Note: the PDK is modified. The flow below ran on ASAP7 with modified .lib files, in which the cells' delays, pin capacitances and power were randomly rescaled. The results are therefore not those of the original ASAP7. The other PDK files (.lef, .gds, wire RC) are unchanged.

===== config.mk =====
export PLATFORM = asap7
export DESIGN_NAME = cyx_prog_imem
export DESIGN_NICKNAME = d
export VERILOG_FILES = /design/src/rtl/cyx_imem_pkg.sv /design/src/rtl/cyx_imem_array.sv /design/src/rtl/cyx_prog_imem.sv
export SDC_FILE = /design/constraint.sdc
export NUM_CORES = 2
export LEC_CHECK = 0
export BUFFER_PORTS_ARGS = -buffer_cell BUFx2_ASAP7_75t_R
export CAP_MARGIN = 20
export CORE_AREA = 3 3 75.4 46.7
export CORNER = WC
export CTS_BUF_LIST = BUFx4_ASAP7_75t_R
export DETAILED_ROUTE_END_ITERATION = 8
export DIE_AREA = 0 0 78.4 49.7
export GPL_TIMING_DRIVEN = 1
export PLACE_DENSITY_LB_ADDON = 0.08
export SYNTH_ARGS = -nofsm -noshare
export SYNTH_HDL_FRONTEND = slang
export SYNTH_SLANG_ARGS = --single-unit
export WC_NLDM_LIB_FILES = /design/modified/asap7sc7p5t_AO_RVT_SS_nldm_211120.lib /design/modified/asap7sc7p5t_INVBUF_RVT_SS_nldm_220122.lib /design/modified/asap7sc7p5t_OA_RVT_SS_nldm_211120.lib /design/modified/asap7sc7p5t_SIMPLE_RVT_SS_nldm_211120.lib /design/modified/asap7sc7p5t_SEQ_RVT_SS_nldm_220123.lib

===== constraint.sdc =====
# times in ps, capacitances in fF
create_clock -name clk -period 560 [get_ports clk]
set_input_delay 56 -clock clk [delete_from_list [all_inputs] [get_ports clk]]
set_output_delay 56 -clock clk [all_outputs]
set_load 2 [all_outputs]

===== src/rtl/cyx_imem_pkg.sv =====
// Shared types and helpers for the host-loadable nanoMIPS instruction memory.
// The FSM states, the nop encoding and the byte-to-word address helper live here.
package cyx_imem_pkg;

    typedef enum logic [1:0] {
        INIT = 2'd0,
        RUN  = 2'd1,
        LOAD = 2'd2
    } state_t;

    localparam logic [31:0] NOP_WORD = 32'h0000_0000;

    function automatic logic [29:0] word_idx(input logic [31:0] adr);
        return 30'(adr >> 2);
    endfunction

endpackage


===== src/rtl/cyx_imem_array.sv =====
// Single-port DEPTH x 32 storage: synchronous write, registered read.
// A write takes the port for the cycle; the read register only updates on a pure read.
module cyx_imem_array #(
    parameter int DEPTH = 64,
    parameter int AW    = $clog2(DEPTH)
) (
    input  logic          clk,
    input  logic          rst,
    input  logic          we,
    input  logic          re,
    input  logic [AW-1:0] addr,
    input  logic [31:0]   wdata,
    output logic [31:0]   rdata
);

    logic [31:0] mem [DEPTH];

    always_ff @(posedge clk) begin
        if (we) begin
            mem[addr] <= wdata;
        end
    end

    // Read register is reset so the CPU never observes X out of reset.
    always_ff @(posedge clk or posedge rst) begin
        if (rst) begin
            rdata <= '0;
        end else if (re && !we) begin
            rdata <= mem[addr];
        end
    end

endmodule


===== src/rtl/cyx_prog_imem.sv =====
// Host-loadable instruction memory: clears itself after reset, serves 1-cycle
// registered fetches, and accepts a streamed program over a valid/ready port.
module cyx_prog_imem
    import cyx_imem_pkg::*;
#(
    parameter int          DEPTH        = 64,
    parameter logic [31:0] DEFAULT_WORD = NOP_WORD,
    parameter int          CNT_W        = $clog2(DEPTH + 1)
) (
    input  logic             clk,
    input  logic             reset,
    input  logic             fetch_req,
    input  logic [31:0]      fetch_adr,
    output logic [31:0]      fetch_data,
    output logic             fetch_valid,
    output logic             fetch_err,
    input  logic             ld_start,
    input  logic             ld_valid,
    output logic             ld_ready,
    input  logic [31:0]      ld_data,
    input  logic             ld_last,
    output logic [CNT_W-1:0] ld_count,
    output logic             busy
);

    localparam int AW = $clog2(DEPTH);
    localparam logic [AW-1:0]    LAST_IDX = AW'(DEPTH - 1);
    localparam logic [CNT_W-1:0] CNT_MAX  = CNT_W'(DEPTH);

    state_t           state;
    logic [AW-1:0]    clr_ptr;
    logic [AW-1:0]    ld_ptr;
    logic [CNT_W-1:0] ld_count_q;

    logic             vld_p1;
    logic             err_p1;
    logic             oor_p1;

    logic [29:0]      fetch_wi;
    logic [AW-1:0]    fetch_idx;
    logic             fetch_oor;
    logic             fetch_mis;
    logic             xfer;

    logic             mem_we;
    logic             mem_re;
    logic [AW-1:0]    mem_addr;
    logic [31:0]      mem_wdata;
    logic [31:0]      mem_rdata;

    assign fetch_wi  = word_idx(fetch_adr);
    assign fetch_idx = fetch_wi[AW-1:0];
    assign fetch_oor = (fetch_wi >= 30'(DEPTH));
    assign fetch_mis = |fetch_adr[1:0];

    // A restart in the same cycle as a handshake wins; the word is dropped.
    assign xfer = (state == LOAD) && ld_valid && !ld_start;

    // Storage port owner follows the state: INIT and LOAD write, RUN reads.
    always_comb begin
        mem_we    = 1'b0;
        mem_re    = 1'b0;
        mem_addr  = fetch_idx;
        mem_wdata = DEFAULT_WORD;
        case (state)
            INIT: begin
                mem_we   = 1'b1;
                mem_addr = clr_ptr;
            end
            LOAD: begin
                mem_we    = xfer;
                mem_addr  = ld_ptr;
                mem_wdata = ld_data;
            end
            RUN: begin
                mem_re = fetch_req && !fetch_oor;
            end
            default: begin
                mem_we = 1'b0;
            end
        endcase
    end

    cyx_imem_array #(
        .DEPTH (DEPTH),
        .AW    (AW)
    ) u_array (
        .clk   (clk),
        .rst   (reset),
        .we    (mem_we),
        .re    (mem_re),
        .addr  (mem_addr),
        .wdata (mem_wdata),
        .rdata (mem_rdata)
    );

    always_ff @(posedge clk or posedge reset) begin
        if (reset) begin
            state      <= INIT;
            clr_ptr    <= '0;
            ld_ptr     <= '0;
            ld_count_q <= '0;
            vld_p1     <= 1'b0;
            err_p1     <= 1'b0;
            oor_p1     <= 1'b0;
        end else begin
            vld_p1 <= 1'b0;
            case (state)
                INIT: begin
                    clr_ptr <= clr_ptr + 1'b1;
                    if (clr_ptr == LAST_IDX) begin
                        clr_ptr <= '0;
                        state   <= RUN;
                    end
                end
                RUN: begin
                    // Fetch stage p0 -> p1: result appears one edge after the request.
                    if (fetch_req) begin
                        vld_p1 <= 1'b1;
                        err_p1 <= fetch_mis | fetch_oor;
                        oor_p1 <= fetch_oor;
                    end
                    if (ld_start) begin
                        state      <= LOAD;
                        ld_ptr     <= '0;
                        ld_count_q <= '0;
                    end
                end
                LOAD: begin
                    if (ld_start) begin
                        ld_ptr     <= '0;
                        ld_count_q <= '0;
                    end else if (ld_valid) begin
                        ld_ptr <= ld_ptr + 1'b1;
                        if (ld_count_q != CNT_MAX) begin
                            ld_count_q <= ld_count_q + 1'b1;
                        end
                        if (ld_last || (ld_ptr == LAST_IDX)) begin
                            state <= RUN;
                        end
                    end
                end
                default: begin
                    state <= INIT;
                end
            endcase
        end
    end

    // The read register only moves on in-range fetches, so this mux also holds
    // the last returned word while fetch_valid is low.
    assign fetch_data  = oor_p1 ? DEFAULT_WORD : mem_rdata;
    assign fetch_valid = vld_p1;
    assign fetch_err   = err_p1;
    assign ld_ready    = (state == LOAD);
    assign ld_count    = ld_count_q;
    assign busy        = (state != RUN);

endmodule


===== asap7_excerpts/config.mk =====
# Some lines of asap7/config.mk
# A value set with ?= is a default, which the design's own settings replace.
export DONT_USE_CELLS          = *x1p*_ASAP7* *xp*_ASAP7*
export DONT_USE_CELLS          += SDF* ICG*
export IO_PLACER_H             ?= M4
export IO_PLACER_V             ?= M5
export PLACE_DENSITY ?= 0.60
export MIN_ROUTING_LAYER       ?= M2
export MIN_CLK_ROUTING_LAYER   ?= M4
export MAX_ROUTING_LAYER       ?= M7

===== asap7_excerpts/tech.lef =====
# Some lines of asap7/lef/asap7_tech_1x_201209.lef
LAYER M2
  TYPE ROUTING ;
  DIRECTION HORIZONTAL ;
  WIDTH 0.018 ;
  PITCH 0.045 0.036 ;
END M2
LAYER M3
  TYPE ROUTING ;
  DIRECTION VERTICAL ;
  PITCH 0.036 ;
  WIDTH 0.018 ;
END M3
LAYER M4
  TYPE ROUTING ;
  DIRECTION HORIZONTAL ;
  PITCH 0.048 ;
  WIDTH 0.024 ;
END M4
LAYER M5
  TYPE ROUTING ;
  DIRECTION VERTICAL ;
  PITCH 0.048 ;
  WIDTH 0.024 ;
END M5
LAYER M6
  TYPE ROUTING ;
  DIRECTION HORIZONTAL ;
  PITCH 0.064 ;
  WIDTH 0.032 ;
END M6
LAYER M7
  TYPE ROUTING ;
  DIRECTION VERTICAL ;
  PITCH 0.064 ;
  WIDTH 0.032 ;
  TYPE ROUTING ;
  DIRECTION VERTICAL ;
END M7
# Some lines of asap7/lef/asap7sc7p5t_28_R_1x_220121a.lef
SITE asap7sc7p5t
  CLASS CORE ;
  SIZE 0.054 BY 0.270 ;
END asap7sc7p5t

===== asap7_excerpts/setRC.tcl =====
# Some lines of asap7/setRC.tcl
# Resistance in kohm and capacitance in fF, per um of wire. Final timing uses extracted values instead.
set_layer_rc -layer M2 -resistance 4.62311E-02 -capacitance 1.84542E-01
set_layer_rc -layer M3 -resistance 3.63251E-02 -capacitance 1.53955E-01
set_layer_rc -layer M4 -resistance 2.03083E-02 -capacitance 1.89434E-01
set_layer_rc -layer M5 -resistance 1.93005E-02 -capacitance 1.71593E-01
set_layer_rc -layer M6 -resistance 1.18619E-02 -capacitance 1.76146E-01
set_layer_rc -layer M7 -resistance 1.25311E-02 -capacitance 1.47030E-01
set_wire_rc -signal -resistance 3.23151E-02 -capacitance 1.73323E-01
set_wire_rc -clock -resistance 5.13971E-02 -capacitance 1.44549E-01

===== asap7_excerpts/modified/cells.lib =====
/* modified .lib: these are not the original PDK's values */
/* An excerpt, not the whole library; the values are the modified ones that the flow read. It holds,
   for a selection of cell families, the type with the most instances after synthesis. Some cells of
   the worst setup path after synthesis are included. Some of that path's arcs have their delay
   table, with only the index points near the path's slews and loads. Of an arc's conditions, only
   those that set its delay on the path are kept. Further tables are examples, with their first few
   index points only. Units and nominal conditions, the same in each file, are given once.
   Everything else is left out. */
/* /design/modified/asap7sc7p5t_AO_RVT_SS_nldm_211120.lib (modified) */
library (asap7sc7p5t_AO_RVT_SS_nldm_211120) {
  delay_model : table_lookup;
  capacitive_load_unit (1,ff);
  leakage_power_unit : "1pW";
  time_unit : "1ps";
  voltage_unit : "1V";
  nom_voltage : 0.63;
  lu_table_template (delay_template_7x7_x1) {
    variable_1 : input_net_transition;
    variable_2 : total_output_net_capacitance;
  }
  power_lut_template (power_template_7x7_x1) {
    variable_1 : input_transition_time;
    variable_2 : total_output_net_capacitance;
  }
  cell (AO21x1_ASAP7_75t_R) {
    area : 0.08748;
    leakage_power () {
      value : 2297.62;
    }
    pin (Y) {
      direction : output;
      function : "(A1 * A2) + (B)";
      max_capacitance : 46.08;
      timing () {
        related_pin : "B";
        timing_sense : positive_unate;
        timing_type : combinational;
        when : "(!A1 * A2)";
        cell_rise (delay_template_7x7_x1) {
          index_1 ("40, 80");
          index_2 ("0.72, 1.44, 2.88, 5.76");
          values ( \
            "18.4061, 21.4019, 27.0858, 38.2295", \
            "23.1703, 26.2086, 31.9198, 43.126" \
          );
        }
      }
      internal_power () {
        related_pin : "B";
        when : "(!A1 * !A2)";
        rise_power (power_template_7x7_x1) {
          index_1 ("5, 10");
          index_2 ("0.72, 1.44");
          values ( \
            "0.11064, 0.11427", \
            "0.107435, 0.111205" \
          );
        }
      }
    }
    pin (A1) {
      direction : input;
      capacitance : 0.591682;
      rise_capacitance : 0.591682;
      fall_capacitance : 0.583119;
    }
    pin (A2) {
      direction : input;
      capacitance : 0.60749;
      rise_capacitance : 0.607216;
      fall_capacitance : 0.60749;
    }
    pin (B) {
      direction : input;
      capacitance : 0.608512;
      rise_capacitance : 0.604142;
      fall_capacitance : 0.608512;
    }
  }
}
/* /design/modified/asap7sc7p5t_INVBUF_RVT_SS_nldm_220122.lib (modified) */
library (asap7sc7p5t_INVBUF_RVT_SS_nldm_211120) {
  lu_table_template (delay_template_7x7_x1) {
    variable_1 : input_net_transition;
    variable_2 : total_output_net_capacitance;
  }
  cell (BUFx2_ASAP7_75t_R) {
    area : 0.0729;
    leakage_power () {
      value : 2489.39;
    }
    pin (Y) {
      direction : output;
      function : "A";
      max_capacitance : 92.16;
    }
    pin (A) {
      direction : input;
      capacitance : 0.68884;
      rise_capacitance : 0.68884;
      fall_capacitance : 0.68867;
    }
  }
  cell (BUFx6f_ASAP7_75t_R) {
    area : 0.1458;
    pin (Y) {
      direction : output;
      function : "A";
      max_capacitance : 184.32;
      timing () {
        related_pin : "A";
        timing_sense : positive_unate;
        timing_type : combinational;
        cell_fall (delay_template_7x7_x1) {
          index_1 ("20, 40");
          index_2 ("5.76, 11.52");
          values ( \
            "19.3155, 22.7029", \
            "23.4577, 26.8273" \
          );
        }
      }
    }
    pin (A) {
      direction : input;
      capacitance : 1.52217;
      rise_capacitance : 1.52217;
      fall_capacitance : 1.52051;
    }
  }
  cell (INVx1_ASAP7_75t_R) {
    area : 0.04374;
    leakage_power () {
      value : 558.655;
    }
    pin (Y) {
      direction : output;
      function : "!A";
      max_capacitance : 46.08;
      timing () {
        related_pin : "A";
        timing_sense : negative_unate;
        timing_type : combinational;
        cell_rise (delay_template_7x7_x1) {
          index_1 ("10, 20");
          index_2 ("0.72, 1.44, 2.88, 5.76");
          values ( \
            "10.0667, 14.1256, 22.0943, 37.9265", \
            "13.0806, 17.2248, 25.2114, 41.0249" \
          );
        }
      }
    }
    pin (A) {
      direction : input;
      capacitance : 0.688732;
      rise_capacitance : 0.688732;
      fall_capacitance : 0.687953;
    }
  }
}
/* /design/modified/asap7sc7p5t_OA_RVT_SS_nldm_211120.lib (modified) */
library (asap7sc7p5t_OA_RVT_SS_nldm_211120) {
  lu_table_template (delay_template_7x7_x1) {
    variable_1 : input_net_transition;
    variable_2 : total_output_net_capacitance;
  }
  cell (OA21x2_ASAP7_75t_R) {
    area : 0.10206;
    leakage_power () {
      value : 2445.77;
    }
    pin (Y) {
      direction : output;
      function : "(A1 * B) + (A2 * B)";
      max_capacitance : 92.16;
      timing () {
        related_pin : "B";
        timing_sense : positive_unate;
        timing_type : combinational;
        when : "(A1 * !A2)";
        cell_rise (delay_template_7x7_x1) {
          index_1 ("10, 20, 40");
          index_2 ("1.44, 2.88");
          values ( \
            "32.408, 38.1329", \
            "34.8856, 40.6215", \
            "39.7856, 45.5181" \
          );
        }
      }
    }
    pin (A1) {
      direction : input;
      capacitance : 0.759247;
      rise_capacitance : 0.75233;
      fall_capacitance : 0.759247;
    }
    pin (A2) {
      direction : input;
      capacitance : 0.803528;
      rise_capacitance : 0.803528;
      fall_capacitance : 0.802375;
    }
    pin (B) {
      direction : input;
      capacitance : 0.78678;
      rise_capacitance : 0.78678;
      fall_capacitance : 0.77781;
    }
  }
}
/* /design/modified/asap7sc7p5t_SIMPLE_RVT_SS_nldm_211120.lib (modified) */
library (asap7sc7p5t_SIMPLE_RVT_SS_nldm_211120) {
  lu_table_template (delay_template_7x7_x1) {
    variable_1 : input_net_transition;
    variable_2 : total_output_net_capacitance;
  }
  power_lut_template (power_template_7x7_x1) {
    variable_1 : input_transition_time;
    variable_2 : total_output_net_capacitance;
  }
  cell (AND2x2_ASAP7_75t_R) {
    area : 0.08748;
    leakage_power () {
      value : 3500.61;
    }
    pin (Y) {
      direction : output;
      function : "(A * B)";
      max_capacitance : 92.16;
      timing () {
        related_pin : "A";
        timing_sense : positive_unate;
        timing_type : combinational;
        cell_rise (delay_template_7x7_x1) {
          index_1 ("20, 40");
          index_2 ("5.76, 11.52, 23.04");
          values ( \
            "32.1948, 44.8403, 69.6934", \
            "35.4049, 48.1217, 72.9751" \
          );
        }
      }
    }
    pin (A) {
      direction : input;
      capacitance : 0.545945;
      rise_capacitance : 0.545945;
      fall_capacitance : 0.533328;
    }
    pin (B) {
      direction : input;
      capacitance : 0.598273;
      rise_capacitance : 0.597663;
      fall_capacitance : 0.598273;
    }
  }
  cell (NAND2x1_ASAP7_75t_R) {
    area : 0.08748;
    leakage_power () {
      value : 917.91;
    }
    pin (Y) {
      direction : output;
      function : "(!A) + (!B)";
      max_capacitance : 46.08;
      timing () {
        related_pin : "A";
        timing_sense : negative_unate;
        timing_type : combinational;
        cell_rise (delay_template_7x7_x1) {
          index_1 ("5, 10");
          index_2 ("0.72, 1.44");
          values ( \
            "9.51061, 12.5263", \
            "10.5553, 13.5968" \
          );
        }
      }
    }
    pin (A) {
      direction : input;
      capacitance : 1.14687;
      rise_capacitance : 1.14687;
      fall_capacitance : 1.1066;
    }
    pin (B) {
      direction : input;
      capacitance : 1.14631;
      rise_capacitance : 1.1462;
      fall_capacitance : 1.14631;
    }
  }
  cell (NOR2x1_ASAP7_75t_R) {
    area : 0.08748;
    leakage_power () {
      value : 973.822;
    }
    pin (Y) {
      direction : output;
      function : "(!A * !B)";
      max_capacitance : 46.08;
      timing () {
        related_pin : "A";
        timing_sense : negative_unate;
        timing_type : combinational;
        cell_rise (delay_template_7x7_x1) {
          index_1 ("5, 10");
          index_2 ("0.72, 1.44, 2.88");
          values ( \
            "14.9208, 19.8964, 29.739", \
            "16.6672, 21.6797, 31.5628" \
          );
        }
      }
      internal_power () {
        related_pin : "B";
        rise_power (power_template_7x7_x1) {
          index_1 ("5, 10, 20");
          index_2 ("0.72, 1.44");
          values ( \
            "0.34201, 0.346988", \
            "0.33284, 0.338811", \
            "0.325443, 0.3303" \
          );
        }
      }
    }
    pin (A) {
      direction : input;
      capacitance : 1.42911;
      rise_capacitance : 1.3879;
      fall_capacitance : 1.42911;
    }
    pin (B) {
      direction : input;
      capacitance : 1.45259;
      rise_capacitance : 1.45259;
      fall_capacitance : 1.44998;
    }
  }
  cell (OR3x1_ASAP7_75t_R) {
    area : 0.08748;
    leakage_power () {
      value : 1045.51;
    }
    pin (Y) {
      direction : output;
      function : "(A) + (B) + (C)";
      max_capacitance : 46.08;
    }
    pin (A) {
      direction : input;
      capacitance : 0.834752;
      rise_capacitance : 0.834752;
      fall_capacitance : 0.833627;
    }
    pin (B) {
      direction : input;
      capacitance : 0.776573;
      rise_capacitance : 0.76655;
      fall_capacitance : 0.776573;
    }
    pin (C) {
      direction : input;
      capacitance : 0.777364;
      rise_capacitance : 0.763785;
      fall_capacitance : 0.777364;
    }
  }
  cell (OR5x1_ASAP7_75t_R) {
    area : 0.11664;
    pin (Y) {
      direction : output;
      function : "(A) + (B) + (C) + (D) + (E)";
      max_capacitance : 46.08;
      timing () {
        related_pin : "E";
        timing_sense : positive_unate;
        timing_type : combinational;
        cell_fall (delay_template_7x7_x1) {
          index_1 ("40, 80");
          index_2 ("2.88, 5.76, 11.52");
          values ( \
            "93.1785, 110.866, 141.184", \
            "98.1793, 115.901, 146.255" \
          );
        }
      }
    }
    pin (A) {
      direction : input;
      capacitance : 0.734248;
      rise_capacitance : 0.734248;
      fall_capacitance : 0.731084;
    }
    pin (B) {
      direction : input;
      capacitance : 0.660803;
      rise_capacitance : 0.651325;
      fall_capacitance : 0.660803;
    }
    pin (C) {
      direction : input;
      capacitance : 0.658455;
      rise_capacitance : 0.646116;
      fall_capacitance : 0.658455;
    }
    pin (D) {
      direction : input;
      capacitance : 0.6604;
      rise_capacitance : 0.645866;
      fall_capacitance : 0.6604;
    }
    pin (E) {
      direction : input;
      capacitance : 0.716938;
      rise_capacitance : 0.700901;
      fall_capacitance : 0.716938;
    }
  }
  cell (TIEHIx1_ASAP7_75t_R) {
    area : 0.04374;
    leakage_power () {
      value : 1.30908;
    }
    pin (H) {
      direction : output;
      function : "1";
    }
  }
  cell (XNOR2x2_ASAP7_75t_R) {
    area : 0.16038;
    pin (Y) {
      direction : output;
      function : "(A * B) + (!A * !B)";
      max_capacitance : 92.16;
      timing () {
        related_pin : "B";
        timing_sense : negative_unate;
        timing_type : combinational;
        when : "!A";
        cell_rise (delay_template_7x7_x1) {
          index_1 ("10, 20, 40, 80");
          index_2 ("1.44, 2.88");
          values ( \
            "28.482, 31.8864", \
            "30.4076, 33.8067", \
            "34.0634, 37.4683", \
            "39.1381, 42.5333" \
          );
        }
      }
    }
    pin (A) {
      direction : input;
      capacitance : 0.99241;
      rise_capacitance : 0.991515;
      fall_capacitance : 0.99241;
    }
    pin (B) {
      direction : input;
      capacitance : 0.94467;
      rise_capacitance : 0.94467;
      fall_capacitance : 0.851013;
    }
  }
  cell (XOR2x2_ASAP7_75t_R) {
    area : 0.16038;
    leakage_power () {
      value : 4739.8;
    }
    pin (Y) {
      direction : output;
      function : "(A * !B) + (!A * B)";
      max_capacitance : 92.16;
    }
    pin (A) {
      direction : input;
      capacitance : 0.931981;
      rise_capacitance : 0.861858;
      fall_capacitance : 0.931981;
    }
    pin (B) {
      direction : input;
      capacitance : 0.991272;
      rise_capacitance : 0.991272;
      fall_capacitance : 0.982467;
    }
  }
}
/* /design/modified/asap7sc7p5t_SEQ_RVT_SS_nldm_220123.lib (modified) */
library (asap7sc7p5t_SEQ_RVT_SS_nldm_220123) {
  lu_table_template (delay_template_7x7) {
    variable_1 : input_net_transition;
    variable_2 : total_output_net_capacitance;
  }
  power_lut_template (passive_power_template_7x1) {
    variable_1 : input_transition_time;
  }
  cell (DFFASRHQNx1_ASAP7_75t_R) {
    area : 0.37908;
    pin (QN) {
      direction : output;
      function : "IQN";
      max_capacitance : 46.08;
      timing () {
        related_pin : "CLK";
        timing_sense : non_unate;
        timing_type : rising_edge;
        cell_fall (delay_template_7x7) {
          index_1 ("5, 10");
          index_2 ("1.44, 2.88");
          values ( \
            "58.304, 67.5311", \
            "59.5085, 68.7375" \
          );
        }
      }
    }
    pin (CLK) {
      direction : input;
      capacitance : 0.546817;
      rise_capacitance : 0.546817;
      fall_capacitance : 0.546079;
    }
    pin (D) {
      direction : input;
      capacitance : 0.665042;
      rise_capacitance : 0.665042;
      fall_capacitance : 0.657333;
    }
    pin (RESETN) {
      direction : input;
      capacitance : 0.887072;
      rise_capacitance : 0.887072;
      fall_capacitance : 0.883343;
    }
    pin (SETN) {
      direction : input;
      capacitance : 1.29328;
      rise_capacitance : 1.29328;
      fall_capacitance : 1.29263;
    }
    ff (IQN,IQNN) {
      clear : "!SETN";
      clocked_on : "CLK";
      next_state : "!D";
      preset : "!RESETN";
    }
  }
  cell (DFFHQNx1_ASAP7_75t_R) {
    area : 0.2916;
    leakage_power () {
      value : 3368.62;
    }
    pin (QN) {
      direction : output;
      function : "IQN";
      max_capacitance : 46.08;
    }
    pin (CLK) {
      direction : input;
      capacitance : 0.562764;
      rise_capacitance : 0.562674;
      fall_capacitance : 0.562764;
      internal_power () {
        when : "(!D * !QN)";
        fall_power (passive_power_template_7x1) {
          index_1 ("5, 10");
          values ( \
            "0.631823, 0.628879" \
          );
        }
      }
    }
    pin (D) {
      direction : input;
      capacitance : 0.661155;
      rise_capacitance : 0.661155;
      fall_capacitance : 0.653508;
    }
    ff (IQN,IQNN) {
      clocked_on : "CLK";
      next_state : "!D";
    }
  }
}

The following results are with the modified .lib, not the original.
Word level (Yosys, flattened, before mapping):

Memory sizes are Yosys's and may differ from the RTL's. A register that Yosys moved wholly into a read port is not among the register bits.
Index checks and enable logic that the tools add are counted.

* $add $sub $neg: 3
* $mul: 0
* divide/modulo/power cells: 0
* $lt $le $gt $ge: 1
* eq/ne operators: 13
* shift operators: 0
* muxes and demuxes: 25
* bitwise gates (word level): 1
* reduce and logical (&&, ||, !) cells: 15

Operators by type and width (number)
* $mux 32: 2
* $ge 30x7->1 const B: 1
* $mux 7: 4
* $mux 6: 4
* $pmux 6 s2: 2
* $pmux 7 s2: 1
* $add 6x1->6 const B: 2
* $eq 6x6->1 const B: 2
* $mux 2: 5
* $ne 2x2->1 const B: 4
* $add 7x1->7 const B: 1
* $ne 7x7->1 const B: 1
* $pmux 2 s3: 1
* $mux 1: 5
* $reduce_and 5->1: 1
* $logic_and 1x1->1: 4
* $ne 2x1->1 const B: 2
* $reduce_and 4->1: 1
* $logic_not 1->1: 3
* $ne 3x2->1 const B: 1
* $ne 3x3->1 const B: 1
* $reduce_and 3->1: 1
* $eq 2x1->1 const B: 1
* $eq 2x2->1 const B: 1
* other kinds (7): 7

* flip-flop bits (word level): 24
* latch bits: 0
* memory bits (writable): 2048
* bits in read-only memories: 0
* input bits: 70
* output and inout port bits: 43
* logic and storage cells: 66
* memories: 1

Memories
* u_array.mem: words 64, bits a word 32, rd ports 1, clocked after Yosys merged registers in 1, wr ports 1, line cyx_imem_array.sv:16 `logic [31:0] mem [DEPTH];`

Depth between registers and ports, before layout:

* word-level depth: 6
* depth in mapped cells: 15
* mapped depth without buffers: 8

Cells and area by module:

A second synthesis with hierarchy kept.

* cell total of the unflattened synthesis: 10155
* area total of the unflattened synthesis: 1367.050 µm²

By module, submodules not included
* cyx_imem_array: instances 1, cells an instance 9923, area an instance 1339.406 µm², sequential area each 609.327 µm²
* cyx_prog_imem: instances 1, cells an instance 232, area an instance 27.644 µm², sequential area each 9.098 µm²

Least setup slack after synthesis:

OpenSTA, ideal clock, no wires.

* kind: flip-flop to flip-flop
* start: register state[1]
* end: register ld_count_q[6], in the netlist ld_count[6]
* setup time: 22.3 ps
* arrival: 463.9 ps
* required time: 537.7 ps
* slack: 73.8 ps
* stages on the path, launching flop included: 12
* path buffers: 3
* path through: DFFASRHQNx1 BUFx6f INVx1 BUFx3 BUFx2 AND2x2 AO21x1 OAI21x1 OR5x1 OR3x1 XNOR2x2 OA21x2

* cells in the longest elaborated chain, start to end: 3
* elaborated cells between the ends (all ways): 8
* classes of those cells: 5 x eq/ne; 1 x mux; 2 x reduce/logical

RTL lines
* start: declaration: line cyx_prog_imem.sv:30 `state_t state;`
* start signal: assignment: line cyx_prog_imem.sv:99 `state <= INIT;`
* start signal: assignment: line cyx_prog_imem.sv:113 `state <= RUN;`
* start signal: assignment: line cyx_prog_imem.sv:124 `state <= LOAD;`
* $eq 2x2->1 *
* via ld_ready: line cyx_prog_imem.sv:19 `output logic ld_ready,`
* $ne 3x2->1 (no source line), or another cell as far along
* $reduce_and 4->1 (no source line)
* end signal: assignment: line cyx_prog_imem.sv:136 `ld_count_q <= ld_count_q + 1'b1;`
* end: declaration: line cyx_prog_imem.sv:33 `logic [CNT_W-1:0] ld_count_q;`

The timed path passes the listed nets; every way through them passes the cells marked *.
A chain may end at the register's enable or synchronous reset.

Final worst setup path:

* start: register state[0]
* end: memory u_array.mem[58][9]

* cells in the longest elaborated chain, start to end: 6
* elaborated cells between the ends (all ways): 9
* classes of those cells: 1 x eq/ne; 5 x mux; 3 x reduce/logical

RTL lines
* $eq 2x2->1: line cyx_prog_imem.sv:57, cyx_prog_imem.sv:65
* $logic_and 1x1->1 (2 in series): line cyx_prog_imem.sv:57 `assign xfer = (state == LOAD) && ld_valid && !ld_start;`
* $pmux 1 s2: line cyx_prog_imem.sv:65 `case (state)`
* $mux 1: line cyx_imem_array.sv:19 `if (we) begin`
* $mux 1 (not written as such): line cyx_imem_array.sv:20 `mem[addr] <= wdata;`
* end: declaration: line cyx_imem_array.sv:16

Several ways; a longest one is shown, not always the timed one.

Use of the excerpt's cells after synthesis:

Instances and area
* AO21x1: number 2632, area 230.247 µm²
* NOR2x1: number 2058, area 180.034 µm²
* DFFHQNx1: number 2048, area 597.197 µm²
* BUFx2: number 1138, area 82.960 µm²
* AND2x2: number 554, area 48.464 µm²
* OA21x2: number 241, area 24.596 µm²
* NAND2x1: number 109, area 9.535 µm²
* INVx1: number 105, area 4.593 µm²
* DFFASRHQNx1: number 56, area 21.228 µm²
* OR3x1: number 34, area 2.974 µm²
* OR5x1: number 17, area 1.983 µm²
* XOR2x2: number 4, area 0.642 µm²
* XNOR2x2: number 3, area 0.481 µm²
* BUFx6f: number 2, area 0.292 µm²
* TIEHIx1: number 1, area 0.044 µm²
* other types (27): number 1681, area 202.997 µm²
* total: number 10683, area 1408.268 µm²

Cell delays on the worst setup path before layout:

OpenSTA, ideal clock, no wires.

* kind: flip-flop to flip-flop
* clock arrival at the launching flip-flop: 0.0 ps

Arc by arc
* DFFASRHQNx1: arc CLK to QN, edge in and out rise to fall, slew at the input 0.0 ps, output load 1.52 fF, arc delay 57.6 ps, arrival at the output 57.6 ps
* BUFx6f: arc A to Y, edge in and out fall to fall, slew at the input 29.7 ps, output load 6.84 fF, arc delay 22.0 ps, arrival at the output 79.6 ps
* INVx1: arc A to Y, edge in and out fall to rise, slew at the input 11.4 ps, output load 1.67 fF, arc delay 15.8 ps, arrival at the output 95.4 ps
* BUFx3: arc A to Y, edge in and out rise to rise, slew at the input 23.8 ps, output load 9.01 fF, arc delay 27.6 ps, arrival at the output 123.0 ps
* BUFx2: arc A to Y, edge in and out rise to rise, slew at the input 29.1 ps, output load 7.34 fF, arc delay 31.8 ps, arrival at the output 154.9 ps
* AND2x2: arc A to Y, edge in and out rise to rise, slew at the input 34.4 ps, output load 7.63 fF, arc delay 38.6 ps, arrival at the output 193.5 ps
* AO21x1: arc B to Y, edge in and out rise to rise, slew at the input 40.9 ps, output load 1.73 fF, arc delay 22.6 ps, arrival at the output 216.1 ps
* OAI21x1: arc B to Y, edge in and out rise to fall, slew at the input 18.6 ps, output load 4.95 fF, arc delay 34.3 ps, arrival at the output 250.5 ps
* OR5x1: arc E to Y, edge in and out fall to fall, slew at the input 52.7 ps, output load 3.45 fF, arc delay 98.3 ps, arrival at the output 348.7 ps
* OR3x1: arc C to Y, edge in and out fall to fall, slew at the input 53.3 ps, output load 1.38 fF, arc delay 55.9 ps, arrival at the output 404.7 ps
* XNOR2x2: arc B to Y, edge in and out fall to rise, slew at the input 25.5 ps, output load 0.79 fF, arc delay 29.9 ps, arrival at the output 434.5 ps
* OA21x2: arc B to Y, edge in and out rise to rise, slew at the input 10.3 ps, output load 0.67 fF, arc delay 29.4 ps, arrival at the output 463.9 ps

* arrival: 463.9 ps
* required time: 537.7 ps
* slack: 73.8 ps

The following results are with the modified .lib, not the original.
==> summary.txt <==
Clocking
  • Clock slew at reported path FFs: 20 ps
  • CTS root buf: BUFx4
  • CTS tree: built
  • CTS H-tree depth: 5
  • Clk buf depth: 4
  • CTS Buf Count: 316
  • Clock Latency Late Sink: 137 ps
  • Clock sink total: 2,104

Global routing
  • GR Overflow Total: 0
  • Largest net degree at the start of global routing: 120
  • Global-route wire length before repair: 60,300 um
  • GRT Util Overall: 12.8%
  • Vias in the first global route: 86,900

Detailed routing
  • Drt drc: 0
  • Total number of vias: 104,000
  • 1st-iter DRT viols: 3,167
  • Via/cell ratio: 9.11
  • Drt wl/cell: 3.83 um
  • DRT Wirelength: 43,700 um
  • DR pass1 iterations: 6
  • Routed Antenna Nets: 0

Critical path
  • Crit. Startpoint: state[0]
  • Worst R2R Setup Slack: -10 ps
  • Cell Chain, Critical Path: BUFx2, INVx6, BUFx2, NAND2x1, AND2x2, BUFx6f, BUFx6f, BUFx3, AND2x2, BUFx2, AND3x1, BUFx24, NOR2x1, AO21x1
  • FF-to-FF End: u_array.mem[58][9]
  • Worst setup SP type: register
  • Critical path arrival: 694 ps
  • Data required, critical path: 684 ps
  • Slowest cell on crit path: DFFASRHQNx1
  • Worst setup EP type: register
  • Worst reg-to-reg path cell count: 14
  • RR Startpoint: state[0]
  • Critical path type: reg2reg
  • Most Frequent Cell on Critical Path: BUFx2
  • Delay-heaviest family, CP: buffers and inverters
  • Worst path max stage delay: 63 ps
  • Crit-path max FO: 40
  • Buf/Inv on CP: 8

Min path
  • End of the worst hold path: u_array.mem[54][23]
  • Hold WC Path Type: in2reg
  • Hold depth: 4
  • Beginning of the worst hold path: ld_data[23]

Floorplanning
  • Starting Density: 45.1%
  • Chip Height: 49.7 um
  • IO Pins: 113
  • Core ar.: 3130 sq um
  • FP Rows: 160
  • Die width: 78.4 um
  • Die ar.: 3900 sq um

Placement
  • GPL Wtd Cong: 0.621
  • Final HPWL DP: 29,400 um
  • Post-Place Setup Slack: 6.96 ps
  • Port Buffers: 112
  • Post-Place Cells: 10,900
  • Placed Area: 1420 sq um

Power and ir drop
  • Total power: 8000 uW
  • Worst IR Drop VDD: 1.75 mV
  • Power per cell area: 5440 nW/um^2
  • Leakage: 26.4 uW

Cells and area
  • Area grow syn2layout: 4.44%
  • Proportion of layout cells with a drive suffix above 1: 23.1%
  • Design Area, Final: 1470 sq um
  • Fin cells: 11,400
  • Nets: 10,800
  • N_diodes: 0

Yosys
  • Post-Synthesis Cells: 10,700
  • Avg Cell Area, Syn: 0.132 sq um
  • Top cell type's share of synthesized area: 42.4%
  • Ys async rst share: 2.66%
  • Top cells by area, synth: DFFHQNx1 (42%), AO21x1 (16%), NOR2x1 (13%)
  • Prevailing post-synth register cell: DFFHQNx1
  • Yosys cell types: 42
  • Cell taking the most area after synthesis: DFFHQNx1
  • Yosys reg bits: 2,104
  • Most common library cells after synthesis: AO21x1 (2,632), NOR2x1 (2,058), DFFHQNx1 (2,048)
  • Count leader, synth: AO21x1
  • Post-Syn Area: 1410 sq um
  • Yosys warns: 1
  • Seq/Total Area, Yosys: 43.9%

STA
  • Clock skew: 14.6 ps
  • Measured slew at the worst slew-check pin: 293 ps
  • Minimum clock period: 570 ps
  • Pins Over Slew Limit: 0
  • # setup viols final: 8
  • Final hold violations: 0
  • Fmax: 1750 MHz
  • Max_slew headroom: 8.39%
  • Setup slack after layout: -10.3 ps
  • Tcrit/Tclk final: 102%

Run
  • Max-capacitance violation count: 0

Status
  • Status: finished with violations
  • Failing checks: negative setup slack
[sequential cells by signal, indices dropped and copies added (netlist names)]
register	cells
u_array.mem	2048
u_array.rdata	32
ld_count	7
clr_ptr	6
ld_ptr	6
state	2
fetch_err	1
fetch_valid	1
oor_p1	1
[through the flow]
stage	utilization (%)	hold slack, ps	TNS (ps)
final	47.1	18.7	-46.5
after global routing	47.1	3.09	-0.0222
after CTS	47.0	0.240	0
after detailed placement	45.6	54.1	0
after global placement	45.6	53.2	0
after floorplan	-	51.0	0
[final cells by class]
class | instances | area, sq um
fillers | 15400 | 1660
clock inverters | 157 | 7.38
multi-input cells | 7268 | 697
inverters | 106 | 4.80
well taps | 482 | 14.1
tie cells | 56 | 2.45
flip-flops and latches | 2104 | 618
clock buffers | 326 | 33.3
repair buffers | 920 | 93.9
[cells by family after synthesis]
family / Yosys count / share of synthesized area (%)
AND/OR/NAND/NOR: 3395 / 21.2
XOR/XNOR: 7 / 0.0797
buffers and inverters: 1310 / 6.64
AO/OA/AOI/OAI: 3866 / 28.1
flip-flops: 2104 / 43.9
other: 1 / 0.00311
[layout by cell type (no fill, tap or decap), types with 15 or more instances in the layout]
cell / instances
OA22x2: 100
OA222x2: 39
AND5x1: 23
OR5x1: 17
AND3x1: 533
OAI22x1: 46
BUFx10: 32
BUFx3: 122
BUFx6f: 206
NOR2x1: 2058
AO221x1: 181
NAND2x1: 109
OR2x2: 27
BUFx5: 84
DFFASRHQNx1: 56
OA33x2: 81
AND2x2: 554
OR4x1: 17
OAI21x1: 15
INVx2: 27
OA211x2: 159
AOI22x1: 36
AOI21x1: 56
TIEHIx1: 56
DFFHQNx1: 2048
OA21x2: 241
BUFx2: 470
OR3x1: 34
AO32x1: 122
AOI211x1: 122
INVx1: 229
BUFx4: 326
AO21x1: 2632
[how the worst max path moves through the flow]
stage	to	slack (ps)	depth (start not counted)
2_1_floorplan	ld_count[6]	74	11
3_3_place_gp	u_array.rdata[10]	0.7	11
5_1_grt	u_array.rdata[14]	-0.02	11
3_5_place_dp	u_array.rdata[10]	7	11
4_1_cts	u_array.rdata[17]	1	12
6_report	u_array.mem[58][9]	-10	14
[report_power, final]
| group | switching, uW | internal, uW |
|---|---|---|
| clock network | 1480 | 1580 |
| logic | 15.4 | 17.2 |
| registers | 0 | 4880 |
[worst register-to-register path: cells and delay by family (launching register included)]
| family | cells | stage delay, ps |
|---|---|---|
| compound gates | 1 | 25 |
| buf+inv | 8 | 217 |
| flops | 1 | 63 |
| simple gates | 5 | 255 |
[routing by layer]
metal | wire length (um) | track usage, % | vias to the layer above | part of all wire (%)
M5 | 976 | 1.94 | 28 | 2.2
M7 | 0 | 0 | - | 0
M2 | 18400 | 33.5 | 58400 | 42
M3 | 17900 | 21.8 | 7785 | 41
M4 | 6380 | 5.54 | 776 | 15
M6 | 54 | 0.0916 | 0 | 0.12
M1 | - | - | 37100 | -
[repair_timing]
| item | 4_1_cts | 5_1_grt |
|---|---|---|
| gates resized for setup | 0 | 12 |
| endpoints found under the setup margin | 1 | 56 |
| hold endpoints to repair | 235 | 0 |
| setup buffers | 0 | 10 |
| hold buffers | 61 | 0 |
| pin swaps | 1 | 9 |
No activity file was read; power rests on OpenSTA's default activity.
